==> src/rtl/counter_pkg.sv <==
// Shared types and constants for the display counter.
// Latency: n/a (package only).
// Backpressure: n/a; the count source never stalls.
package counter_pkg;

  localparam int COUNT_W = 14;

  typedef enum logic [1:0] {
    ST_STOP  = 2'd0,
    ST_RUN   = 2'd1,
    ST_CLEAR = 2'd2
  } state_t;

  localparam logic MODE_UP   = 1'b0;
  localparam logic MODE_DOWN = 1'b1;

  // One count step with wrap in both directions, kept at COUNT_W bits.
  function automatic logic [COUNT_W-1:0] next_count(
    input logic [COUNT_W-1:0] cur,
    input logic               mode,
    input logic [COUNT_W-1:0] max_cnt
  );
    logic [COUNT_W-1:0] res;
    if (mode == MODE_UP) begin
      res = (cur == max_cnt) ? '0 : cur + COUNT_W'(1);
    end else begin
      res = (cur == '0) ? max_cnt : cur - COUNT_W'(1);
    end
    return res;
  endfunction

endpackage

==> src/rtl/tick_gen.sv <==
// Divide-by-DIV strobe generator, running only while enabled.
// Latency: strobe is high in the cycle the divider reads DIV-1 (DIV cycles after enable).
// Backpressure: none; dropping i_en clears the divider so the next period is a full one.
module tick_gen #(
  parameter int DIV = 10
) (
  input  logic clk,
  input  logic reset,
  input  logic i_en,
  output logic o_tick
);

  localparam int              DIV_W = (DIV > 1) ? $clog2(DIV) : 1;
  localparam logic [DIV_W-1:0] LAST = DIV_W'(DIV - 1);

  logic [DIV_W-1:0] div_cnt;

  // Free-running 0..DIV-1 counter, held at zero whenever disabled.
  always_ff @(posedge clk) begin
    if (reset || !i_en) begin
      div_cnt <= '0;
    end else if (div_cnt == LAST) begin
      div_cnt <= '0;
    end else begin
      div_cnt <= div_cnt + DIV_W'(1);
    end
  end

  assign o_tick = i_en && (div_cnt == LAST);

endmodule

==> src/rtl/counter_10000_ctrl.sv <==
// Run/stop/clear controlled up/down counter feeding the 4-digit display (0..MAX_COUNT).
// Latency: requests act on the next edge (one more with COUNTER_BTN_EDGE_EN); outputs registered.
// Backpressure: none; COUNTER_BTN_EDGE_EN turns held button levels into single requests.
module counter_10000_ctrl
  import counter_pkg::*;
#(
  parameter int CLK_FREQ_HZ = 100_000_000,
  parameter int TICK_HZ     = 10,
  parameter int MAX_COUNT   = 9999
) (
  input  logic               clk,
  input  logic               reset,
  input  logic               i_run_stop,
  input  logic               i_clear,
  input  logic               i_mode,
  output logic [COUNT_W-1:0] o_count,
  output logic               o_tick,
  output logic               o_running
);

  localparam int                 DIV   = CLK_FREQ_HZ / TICK_HZ;
  localparam logic [COUNT_W-1:0] MAX_C = COUNT_W'(MAX_COUNT);

  state_t             state;
  state_t             state_nxt;
  logic               run_req;
  logic               clr_req;
  logic               tick_stb;
  logic [COUNT_W-1:0] count_nxt;
  logic               tick_nxt;

`ifdef COUNTER_BTN_EDGE_EN
  logic run_q;
  logic run_q2;
  logic clr_q;
  logic clr_q2;
  logic primed;

  // Register the button levels and keep the previous sample for edge detection.
  // On the first cycle out of reset the history is loaded with the live level, so
  // a button already held through reset does not fire a request.
  always_ff @(posedge clk) begin
    if (reset) begin
      run_q  <= 1'b0;
      run_q2 <= 1'b0;
      clr_q  <= 1'b0;
      clr_q2 <= 1'b0;
      primed <= 1'b0;
    end else begin
      primed <= 1'b1;
      run_q  <= i_run_stop;
      clr_q  <= i_clear;
      run_q2 <= primed ? run_q : i_run_stop;
      clr_q2 <= primed ? clr_q : i_clear;
    end
  end

  assign run_req = run_q & ~run_q2;
  assign clr_req = clr_q & ~clr_q2;
`else
  assign run_req = i_run_stop;
  assign clr_req = i_clear;
`endif

  tick_gen #(
    .DIV (DIV)
  ) u_tick_gen (
    .clk    (clk),
    .reset  (reset),
    .i_en   (state == ST_RUN),
    .o_tick (tick_stb)
  );

  // Next-state logic: clear beats run/stop, CLEAR always falls back to STOP.
  always_comb begin
    state_nxt = state;
    case (state)
      ST_STOP: begin
        if (clr_req)      state_nxt = ST_CLEAR;
        else if (run_req) state_nxt = ST_RUN;
      end
      ST_RUN: begin
        if (clr_req)      state_nxt = ST_CLEAR;
        else if (run_req) state_nxt = ST_STOP;
      end
      ST_CLEAR: state_nxt = ST_STOP;
      default:  state_nxt = ST_STOP;
    endcase
  end

  // Count update: zero while leaving CLEAR, step on a strobe unless a clear coincides.
  always_comb begin
    count_nxt = o_count;
    tick_nxt  = 1'b0;
    if (state == ST_CLEAR) begin
      count_nxt = '0;
    end else if (tick_stb && !clr_req) begin
      count_nxt = next_count(o_count, i_mode, MAX_C);
      tick_nxt  = 1'b1;
    end
  end

  // State and output registers; o_running tracks the registered state exactly.
  always_ff @(posedge clk) begin
    if (reset) begin
      state     <= ST_STOP;
      o_count   <= '0;
      o_tick    <= 1'b0;
      o_running <= 1'b0;
    end else begin
      state     <= state_nxt;
      o_count   <= count_nxt;
      o_tick    <= tick_nxt;
      o_running <= (state_nxt == ST_RUN);
    end
  end

endmodule
==> config.mk <==
export PLATFORM = ihp-sg13g2
export DESIGN_NAME = counter_10000_ctrl
export DESIGN_NICKNAME = d
export VERILOG_FILES = /design/src/rtl/counter_pkg.sv /design/src/rtl/tick_gen.sv /design/src/rtl/counter_10000_ctrl.sv
export SDC_FILE = /design/constraint.sdc
export NUM_CORES = 1
export LEC_CHECK = 0
export ABC_AREA = 1
export BUFFER_PORTS_ARGS = -buffer_cell sg13g2_buf_2
export CAP_MARGIN = 20
export CORE_ASPECT_RATIO = 1.1
export CORE_MARGIN = 20
export CORE_UTILIZATION = 45
export CTS_CLUSTER_SIZE = 7
export DETAILED_ROUTE_END_ITERATION = 6
export HOLD_SLACK_MARGIN = 0.02
export MAX_ROUTING_LAYER = Metal4
export PLACE_DENSITY_LB_ADDON = 0.2
export SKIP_CTS_REPAIR_TIMING = 1
export SLEW_MARGIN = 10
export SYNTH_ARGS = -nofsm -noshare
export SYNTH_HDL_FRONTEND = slang
export SYNTH_SLANG_ARGS = --single-unit
==> constraint.sdc <==
create_clock -name clk -period 1.36 [get_ports clk]
set_input_delay 0.068 -clock clk [delete_from_list [all_inputs] [get_ports clk]]
set_output_delay 0.068 -clock clk [all_outputs]
set_load 0.1 [all_outputs]
After elaboration in Yosys (flattened, before gate mapping). Cells that the tools add are included.

Bits in registers: 42. Latch bits: 0. Memory bits (writable): 0. ROM bits: 0. Output and inout port bits: 16. Word-level logic and storage cells: 31. Memories: 0.

Add/subtract/negate cells: 3. $mul: 0. Div/mod/pow operators: 0. Magnitude comparators: 0. Equality and inequality tests: 5. Shifts and indexed selects: 0. Mux-type cells: 9. Bitwise operators: 0. Reductions and logical operators: 9.

Operator list (count): 14-bit 2-to-1 mux (3); 24-bit by 1-bit adder with 24-bit output (second input constant) (1); 24-bit == test (second input constant) (1); 14-bit by 1-bit adder with 14-bit output (second input constant) (1); 14-bit == test (second input constant) (1); 14-bit zero test (1); 14-bit by 1-bit subtractor with 14-bit output (second input constant) (1); 2-bit 2-to-1 mux (4); 2-bit by 1-bit == test with 1-bit output (second input constant) (2); 2-bit case mux with 2 select lines (1); 2-bit OR reduction (2); 2-bit == test (second input constant) (1); 1-bit logical AND (2); 1-bit zero test (2); 2-bit zero test (1); 1-bit logical OR (1); 1-bit 2-to-1 mux (1).

Depth between registers and ports, before layout. Gate-level depths: netlist of run 1.

Depth after elaboration: 4. Gate-level depth with buffers: 13. Gate-level depth less buffers: 13.

Hierarchy. A second synthesis of run 1 with hierarchy kept.

Cell total of the unflattened synthesis: 303. Area, all modules: 4278.4 um2.

By module, submodules not included: counter_10000_ctrl (instances 1, cells an instance 167, area an instance 2184.5 um2, seq. area each 832.8 um2); tick_gen (instances 1, cells an instance 136, area an instance 2093.8 um2, seq. area each 1175.7 um2).

Least setup slack after synthesis of run 1. OpenSTA, ideal clock, no wires.

Kind: register -> register. Start: register o_count[1]. End: register o_count[13]. Library setup time: 124 ps. Data arrival time: 1721 ps. Setup slack: -486 ps. Stages on the path, launching flop included: 13. Buffers on the path: 0. Clock period less this slack: 1846 ps. Cell sequence: dfrbpq_1 -> nand3_1 -> nor3_1 -> nand2_1 -> nor2_2 -> nand2_1 -> inv_1 -> nand3_1 -> nor2_2 -> nand3_1 -> nand2b_1 -> nand3_1 -> a21oi_1.

Word-level cells in the longest chain between the ends: 3.

RTL lines: from (decl) (line counter_10000_ctrl.sv:16) `output logic [COUNT_W-1:0] o_count,`; from (signal assigned) (line counter_10000_ctrl.sv:112) `o_count <= count_nxt;`; 14-bit by 1-bit adder with 14-bit output, or another cell as far along (line counter_pkg.sv:25) `res = (cur == max_cnt) ? '0 : cur + COUNT_W'(1);`; 14-bit 2-to-1 mux (on tied branches) (line counter_pkg.sv:25, counter_pkg.sv:27); 14-bit 2-to-1 mux (*) (line counter_pkg.sv:24) `if (mode == MODE_UP) begin`.

Every way passes the cells marked *; elsewhere a longest branch is shown, timed or not. A chain may end at the register's enable or synchronous reset.

Worst setup path after layout of run 1.
Start: register u_tick_gen.div_cnt[0]. End: register u_tick_gen.div_cnt[23].

Word-level cells in the longest chain between the ends: 2.

RTL lines: from (decl) (line tick_gen.sv:16) `logic [DIV_W-1:0] div_cnt;`; from (signal assigned) (line tick_gen.sv:25) `div_cnt <= div_cnt + DIV_W'(1);`; parallel branches: the longest is 2 deep, another holds 24-bit by 1-bit adder with 24-bit output.

Several ways; the timed one is not identified.

==> results.ini, run 1 <==
[place]
gp_congestion = 0.582
io_buffer_count = 20
placedInstanceArea_um2 = 5220
dp_cells = 425
dp_slack_ns = -0.119
hpwl_um = 6090

[floorplan]
die_h_um = 142
core_area_um2 = 9100
dieArea_um2 = 18900
fp-row-count = 26
well_tap_count = 0
pin_count = 21
initial_core_util = 0.470
die_w_um = 133

[cells_and_area]
drive_gt1_frac = 0.227
diodes = 0
n_fill_cell = 517
fin_nets = 459
design_area_um2 = 5780
instances_no_fill = 459
seq_area_um2 = 2020
multiInputGateArea_um2 = 2120
area_growth_pct = 35.0

[timing]
drv_fanout = 0
maxSlewHeadroom = 0.877
final-setup-viol-count = 21
max_freq_mhz = 688
rsz0062_at_grt = true
setup-tns-final_ns = -1.08
fin_crit_sh = 1.07
slew_viol_final = 0
tightest_slew_ns = 0.308
finalClockSkew_ns = 0.00561
min_period_ns = 1.45
report.final.hold_viol_count = 0
timing.final.ws_setup_ns = -0.0938

[route]
vias_per_cell = 5.35
wirelength_um = 8240
drtIter0Drc = 126
firstDrtPassIters = 4
vias = 2454
ant_nets = 0
wire_per_inst_um = 18.0
drc = 0

[pwr]
power_frac_clock = 0.244
finalPower_w = 0.00225
max-vdd-ir-drop_mv = 3.60
p_switching_w = 0.000336
power_density_nw_per_um2 = 389
leakagePower_nw = 229
combPwrFrac = 0.028
p_sw_frac = 0.150
internal_power_w = 0.00191
p_seq_frac = 0.727

[worst_setup_path]
crit_required_ns = 1.48
path_cells = nand2_2, nor3_2, nand4_1, buf_2, nor3_2, nand4_1, nor3_2, nand2_2, nor2_2, nand3_1, nor2b_1
max_stage_delay_ns = 0.19
critPathTopFamily = simple AND/OR/NAND/NOR gates
critPathSlowestCell = dfrbpq_2
cp-end-kind = register
crit_path_frequent_cell = nor3_2
critPathKind = reg2reg
cp-start-kind = register
worstPathArrival_ns = 1.57
critPathMaxFanout = 5
critPathBufInv = 1

[outcome]
status = finished with violations
violations = negative setup slack

[clock_tree]
clock-sinks = 41
clkTransAtPathRegs_ns = 0.05
cts-buffers-inserted = 9
cts_tree = built
htreeDepth = 3
root_buffer = buf_4
cts_buffer_depth = 2
insertion_delay_ns = 0.23

[yosys]
synth_largest_area_cell = dfrbpq_1
ys_ff_latch = 41
synthCells = 311
syn_area_um2 = 4280
yosysSeqAreaShare = 0.469
synth_top_area_frac = 0.469
syn_area_per_cell_um2 = 13.8
post_synth_num_cell_types = 25
synthFlopType = dfrbpq_1
synth_area_leaders = dfrbpq_1, nor3_1, nand2_1, nor2_1, inv_1
ys_warn_count = 1

[global_route]
grt-ovfl-total = 0
grt_pass1_wl_um = 12600
grt_antenna_before_repair = 0
globalRouteTotalUtil = 0.0807
grt_pass1_vias = 2356
grt_max_degree = 9

[min_path]
worstHoldPathType = in2reg

[flow_run]
cap_violations = 0

power by group through the flow:
stage	Clock [W]	Combinational (W)	Sequential, W
3_3_place_gp	0	0.0000514	0.00165
2_1_floorplan	0	0.0000313	0.00166
5_1_grt	0.000616	0.0000712	0.00163
3_5_place_dp	0	0.0000519	0.00165
6_report	0.000548	0.0000638	0.00163
4_1_cts	0.000573	0.0000520	0.00163
cell families after synthesis:
family / Yosys count / synth area share
and+or+nand+nor: 167 / 0.345
buffers and inverters: 54 / 0.0717
AOI/OAI and AO/OA: 44 / 0.0984
DFF: 41 / 0.469
xor gates and xnor gates: 4 / 0.0136
other: 1 / 0.00170
cell usage after synthesis (all sizes together), types with 4 or more instances:
| cell type | n |
|---|---|
| nor2 | 44 |
| a21oi | 22 |
| nand4 | 10 |
| o21ai | 17 |
| nor4 | 9 |
| nand3 | 15 |
| buf | 6 |
| inv | 48 |
| nor3 | 37 |
| dfrbpq | 41 |
| nand2b | 4 |
| xnor2 | 4 |
| nand2 | 42 |
tightest hold or removal path, stage by stage:
cell and delay, ns:
buf_2 0.09, xnor2_1 0.09, a21oi_1 0.06
metrics by stage:
stage	utilization	hold slack [ns]
floorplan	-	0.126
global placement	0.574	0.208
detailed placement	0.574	0.211
CTS	0.592	-0.0349
global route	0.635	0.121
finish	0.635	0.124
area by class of cell:
| cell class | instances | share of cell area |
|---|---|---|
| clock buffers | 9 | 0.0226 |
| clock inverters | 7 | 0.00660 |
| inverters | 48 | 0.0487 |
| multi-input cells | 215 | 0.368 |
| flip-flops and latches | 41 | 0.350 |
| tie cells | 41 | 0.0515 |
| repair buffers | 98 | 0.153 |
flip-flops by register name, indices dropped and copies added (netlist names):
name	count
o_tick	1
u_tick_gen.div_cnt	24
o_running	1
o_count	14
state	1
final timing paths:
path | end | start | cells after the start | slack (ns)
setup / recovery | u_tick_gen.div_cnt[23]$_SDFF_PP0_ | u_tick_gen.div_cnt[0]$_SDFF_PP0_ | 11 | -0.09
hold / removal | o_count[1]$_SDFFE_PP0P_ | i_mode | 3 | 0.12
setup reg to reg | u_tick_gen.div_cnt[23]$_SDFF_PP0_ | u_tick_gen.div_cnt[0]$_SDFF_PP0_ | 11 | -0.09
hold reg to reg | u_tick_gen.div_cnt[8]$_SDFF_PP0_ | u_tick_gen.div_cnt[8]$_SDFF_PP0_ | 2 | 0.30
placed cells by master (no fill, tap or decap):
| cell type | count |
|---|---|
| a21o_1 | 1 |
| a21oi_1 | 17 |
| a21oi_2 | 5 |
| a221oi_1 | 3 |
| a22oi_1 | 1 |
| and2_1 | 3 |
| buf_1 | 64 |
| buf_2 | 25 |
| buf_4 | 9 |
| buf_8 | 6 |
| dfrbpq_1 | 33 |
| dfrbpq_2 | 8 |
| dlygate4sd3_1 | 3 |
| inv_1 | 48 |
| inv_2 | 5 |
| inv_4 | 2 |
| nand2_1 | 25 |
| nand2_2 | 17 |
| nand2b_1 | 2 |
| nand2b_2 | 2 |
| nand3_1 | 15 |
| nand4_1 | 10 |
| nor2_1 | 33 |
| nor2_2 | 11 |
| nor2b_1 | 3 |
| nor3_1 | 26 |
| nor3_2 | 11 |
| nor4_1 | 6 |
| nor4_2 | 3 |
| o21ai_1 | 17 |
| tiehi | 41 |
| xnor2_1 | 4 |
metal layers:
layer | track usage | up-vias | routed length, um
Metal5 | - | - | 0
Metal4 | 0 | 0 | 254
Metal3 | 0.0828 | 45 | 3290
Metal2 | 0.158 | 1088 | 4700
Metal1 | - | 1321 | -
(Power assumes the default switching activity.)
==> run 2, diff against run 1 <==
--- a/config.mk
+++ b/config.mk
@@ -10,7 +10,7 @@
 export CAP_MARGIN = 20
 export CORE_ASPECT_RATIO = 1.1
 export CORE_MARGIN = 20
-export CORE_UTILIZATION = 45
+export CORE_UTILIZATION = 50
 export CTS_CLUSTER_SIZE = 7
 export DETAILED_ROUTE_END_ITERATION = 6
 export HOLD_SLACK_MARGIN = 0.02
==> run 2 against run 1 <==
Against the previous run: maximum frequency fell by 5.6%; flip-flop and latch count stayed put; largest cell class unchanged; cell count grew 2.0%; sequential power about the same; count of clock-buffer cells in the layout is the same; the run still ends with negative setup slack unresolved; hold slack lost 0.020 ns.
==> results.ini, run 2 (synthesized netlist as in run 1, its figures left out) <==
[floorplan]
die_h_um = 137  ; was 142 um
core_area_um2 = 7970  ; was 9100 um^2
pin_count = 21  ; unchanged
well_tap_count = 0  ; unchanged
initial_core_util = 0.537  ; was 0.470
die_w_um = 128  ; was 133 um
dieArea_um2 = 17600  ; was 18900 um^2
fp-row-count = 24  ; was 26

[timing]
finalClockSkew_ns = 0.0114  ; was 0.00561 ns
drv_fanout = 0  ; unchanged
report.final.hold_viol_count = 0  ; unchanged
tightest_slew_ns = 0.331  ; was 0.308 ns
fin_crit_sh = 1.13  ; was 1.07
final-setup-viol-count = 24  ; was 21
timing.final.ws_setup_ns = -0.180  ; was -0.0938 ns
rsz0062_at_grt = true  ; unchanged
max_freq_mhz = 650  ; was 688 MHz
maxSlewHeadroom = 0.868  ; was 0.877
min_period_ns = 1.54  ; was 1.45 ns
slew_viol_final = 0  ; unchanged

[route]
wire_per_inst_um = 19.1  ; was 18.0 um
metal3WireLength_um = 3450  ; was 3290 um
wl_metal2_um = 4960  ; was 4700 um
wirelength_um = 8950  ; was 8240 um
firstDrtPassIters = 4  ; unchanged
drtIter0Drc = 226  ; was 126
ant_nets = 0  ; unchanged
dr_wl_metal4_um = 541  ; was 254 um
drc = 0  ; unchanged
vias_per_cell = 5.35  ; about the same
top_layer_used = Metal4  ; unchanged
vias = 2506  ; was 2454

[clock_tree]
cts_buffer_depth = 2  ; unchanged
root_buffer = buf_4  ; unchanged
clkTransAtPathRegs_ns = 0.05  ; about the same
htreeDepth = 3  ; unchanged
clock-sinks = 41  ; unchanged
cts-buffers-inserted = 9  ; unchanged
insertion_delay_ns = 0.24  ; was 0.23 ns
cts_tree = built  ; unchanged

[cells_and_area]
drive_gt1_frac = 0.254  ; was 0.227
fin_nets = 468  ; was 459
largest_reg_flops = 24  ; unchanged
diodes = 0  ; unchanged
final_util = 0.758  ; was 0.635
largestRegisters = u_tick_gen.div_cnt (24), o_count (14)  ; unchanged
max_flop_register = u_tick_gen.div_cnt  ; unchanged
layout_common_cells = buf_1, inv_1, tiehi, nor2_1, dfrbpq_1  ; unchanged
final_common_cell = buf_1  ; unchanged
area_growth_pct = 41.1  ; was 35.0%
instances_no_fill = 468  ; was 459

[place]
hpwl_um = 6250  ; was 6090 um
dp_cells = 428  ; was 425
io_buffer_count = 20  ; unchanged
gp_congestion = 0.576  ; was 0.582

[global_route]
grt_pass1_vias = 2337  ; was 2356
grt_pass1_wl_um = 12900  ; was 12600 um
grt_max_degree = 9  ; unchanged
grt-ovfl-total = 0  ; unchanged
globalRouteTotalUtil = 0.0881  ; was 0.0807
grt_antenna_before_repair = 0  ; unchanged

[pwr]
leakagePower_nw = 151  ; was 229 nW
power_density_nw_per_um2 = 375  ; was 389 nW/um^2
p_switching_w = 0.000352  ; was 0.000336 W
internal_power_w = 0.00191  ; about the same
combPwrFrac = 0.031  ; was 0.028
p_sw_frac = 0.156  ; was 0.150
max-vdd-ir-drop_mv = 3.86  ; was 3.60 mV
p_seq_frac = 0.721  ; was 0.727
power_frac_clock = 0.248  ; was 0.244

[outcome]
violations = negative setup slack  ; unchanged
status = finished with violations  ; unchanged

[flow_run]
cap_violations = 0  ; unchanged

[worst_setup_path]
rr_worst_depth = 11  ; unchanged
critPathMaxFanout = 4  ; was 5
cp-end-kind = register  ; unchanged
critPathKind = reg2reg  ; unchanged
crit_required_ns = 1.46  ; was 1.48 ns
worstPathArrival_ns = 1.64  ; was 1.57 ns
cp-start-kind = register  ; unchanged

[min_path]
worstHoldPathType = in2reg  ; unchanged
holdPathStages = 3  ; unchanged

-- run 2: cell count changes in the layout (fill, tap and decap cells not counted), moves of 2 or more --
cell	delta
nor3_1	-12
nor3_2	+12
buf_1	+4
buf_2	+2
nand2_1	+6
nand2_2	-6
buf_16	+3
inv_1	-2
-- run 2: path summary, 6_finish.rpt --
path	endpoint	slack, ns	startpoint
max	u_tick_gen.div_cnt[20]$_SDFF_PP0_	-0.18	u_tick_gen.div_cnt[0]$_SDFF_PP0_
min reg2reg	u_tick_gen.div_cnt[8]$_SDFF_PP0_	0.31	u_tick_gen.div_cnt[8]$_SDFF_PP0_
min	o_count[1]$_SDFFE_PP0P_	0.10	i_mode
max reg2reg	u_tick_gen.div_cnt[20]$_SDFF_PP0_	-0.18	u_tick_gen.div_cnt[0]$_SDFF_PP0_
-- run 2: power groups by stage --
stage,Clock [W],Combinational [W],Sequential [W]
final,0.000562,0.0000692,0.00163
after global routing,0.000630,0.0000758,0.00163
after CTS,0.000576,0.0000542,0.00163
after detailed placement,0,0.0000540,0.00165
after global placement,0,0.0000536,0.00165
after floorplan,0,0.0000313,0.00166
-- run 2: worst max-delay path, stage by stage, from the launching register on --
cell and delay, ns:
dfrbpq_2 0.20, nand2_2 0.07, nor3_2 0.09, nand4_1 0.18
nor3_2 0.12, nand4_1 0.15, nor3_2 0.13, buf_1 0.11
nand2_2 0.05, nor2_2 0.12, nor2_1 0.07, nor3_1 0.12
-- run 2: cell type report --
cell class              instances  area, um^2
clock buffers                   9         131
clock inverters                 7        38.1
fillers                       381        1930
inverters                      48         288
multi-input cells             215        2190
flip-flops and latches         41        2020
tie cells                      41         298
repair buffers                107        1070
-- run 2: per-layer routing --
metal	up-vias	GRT usage
Metal2	1094	0.163
Metal3	77	0.0985
Metal5	-	-
Metal1	1335	-
Metal4	0	0
-- run 2: per-stage QoR --
stage	hold WS [ns]	setup WS [ns]	total power (W)	TNS [ns]	area, um^2
2_1_floorplan	0.126	-0.242	0.00169	-1.82	4620
3_3_place_gp	0.210	-0.0765	0.00171	-1.46	5260
3_5_place_dp	0.211	-0.149	0.00171	-3.36	5260
4_1_cts	-0.0366	-0.163	0.00226	-4.04	5430
5_1_grt	0.101	-0.305	0.00234	-5.82	6040
6_report	0.104	-0.180	0.00226	-2.08	6040
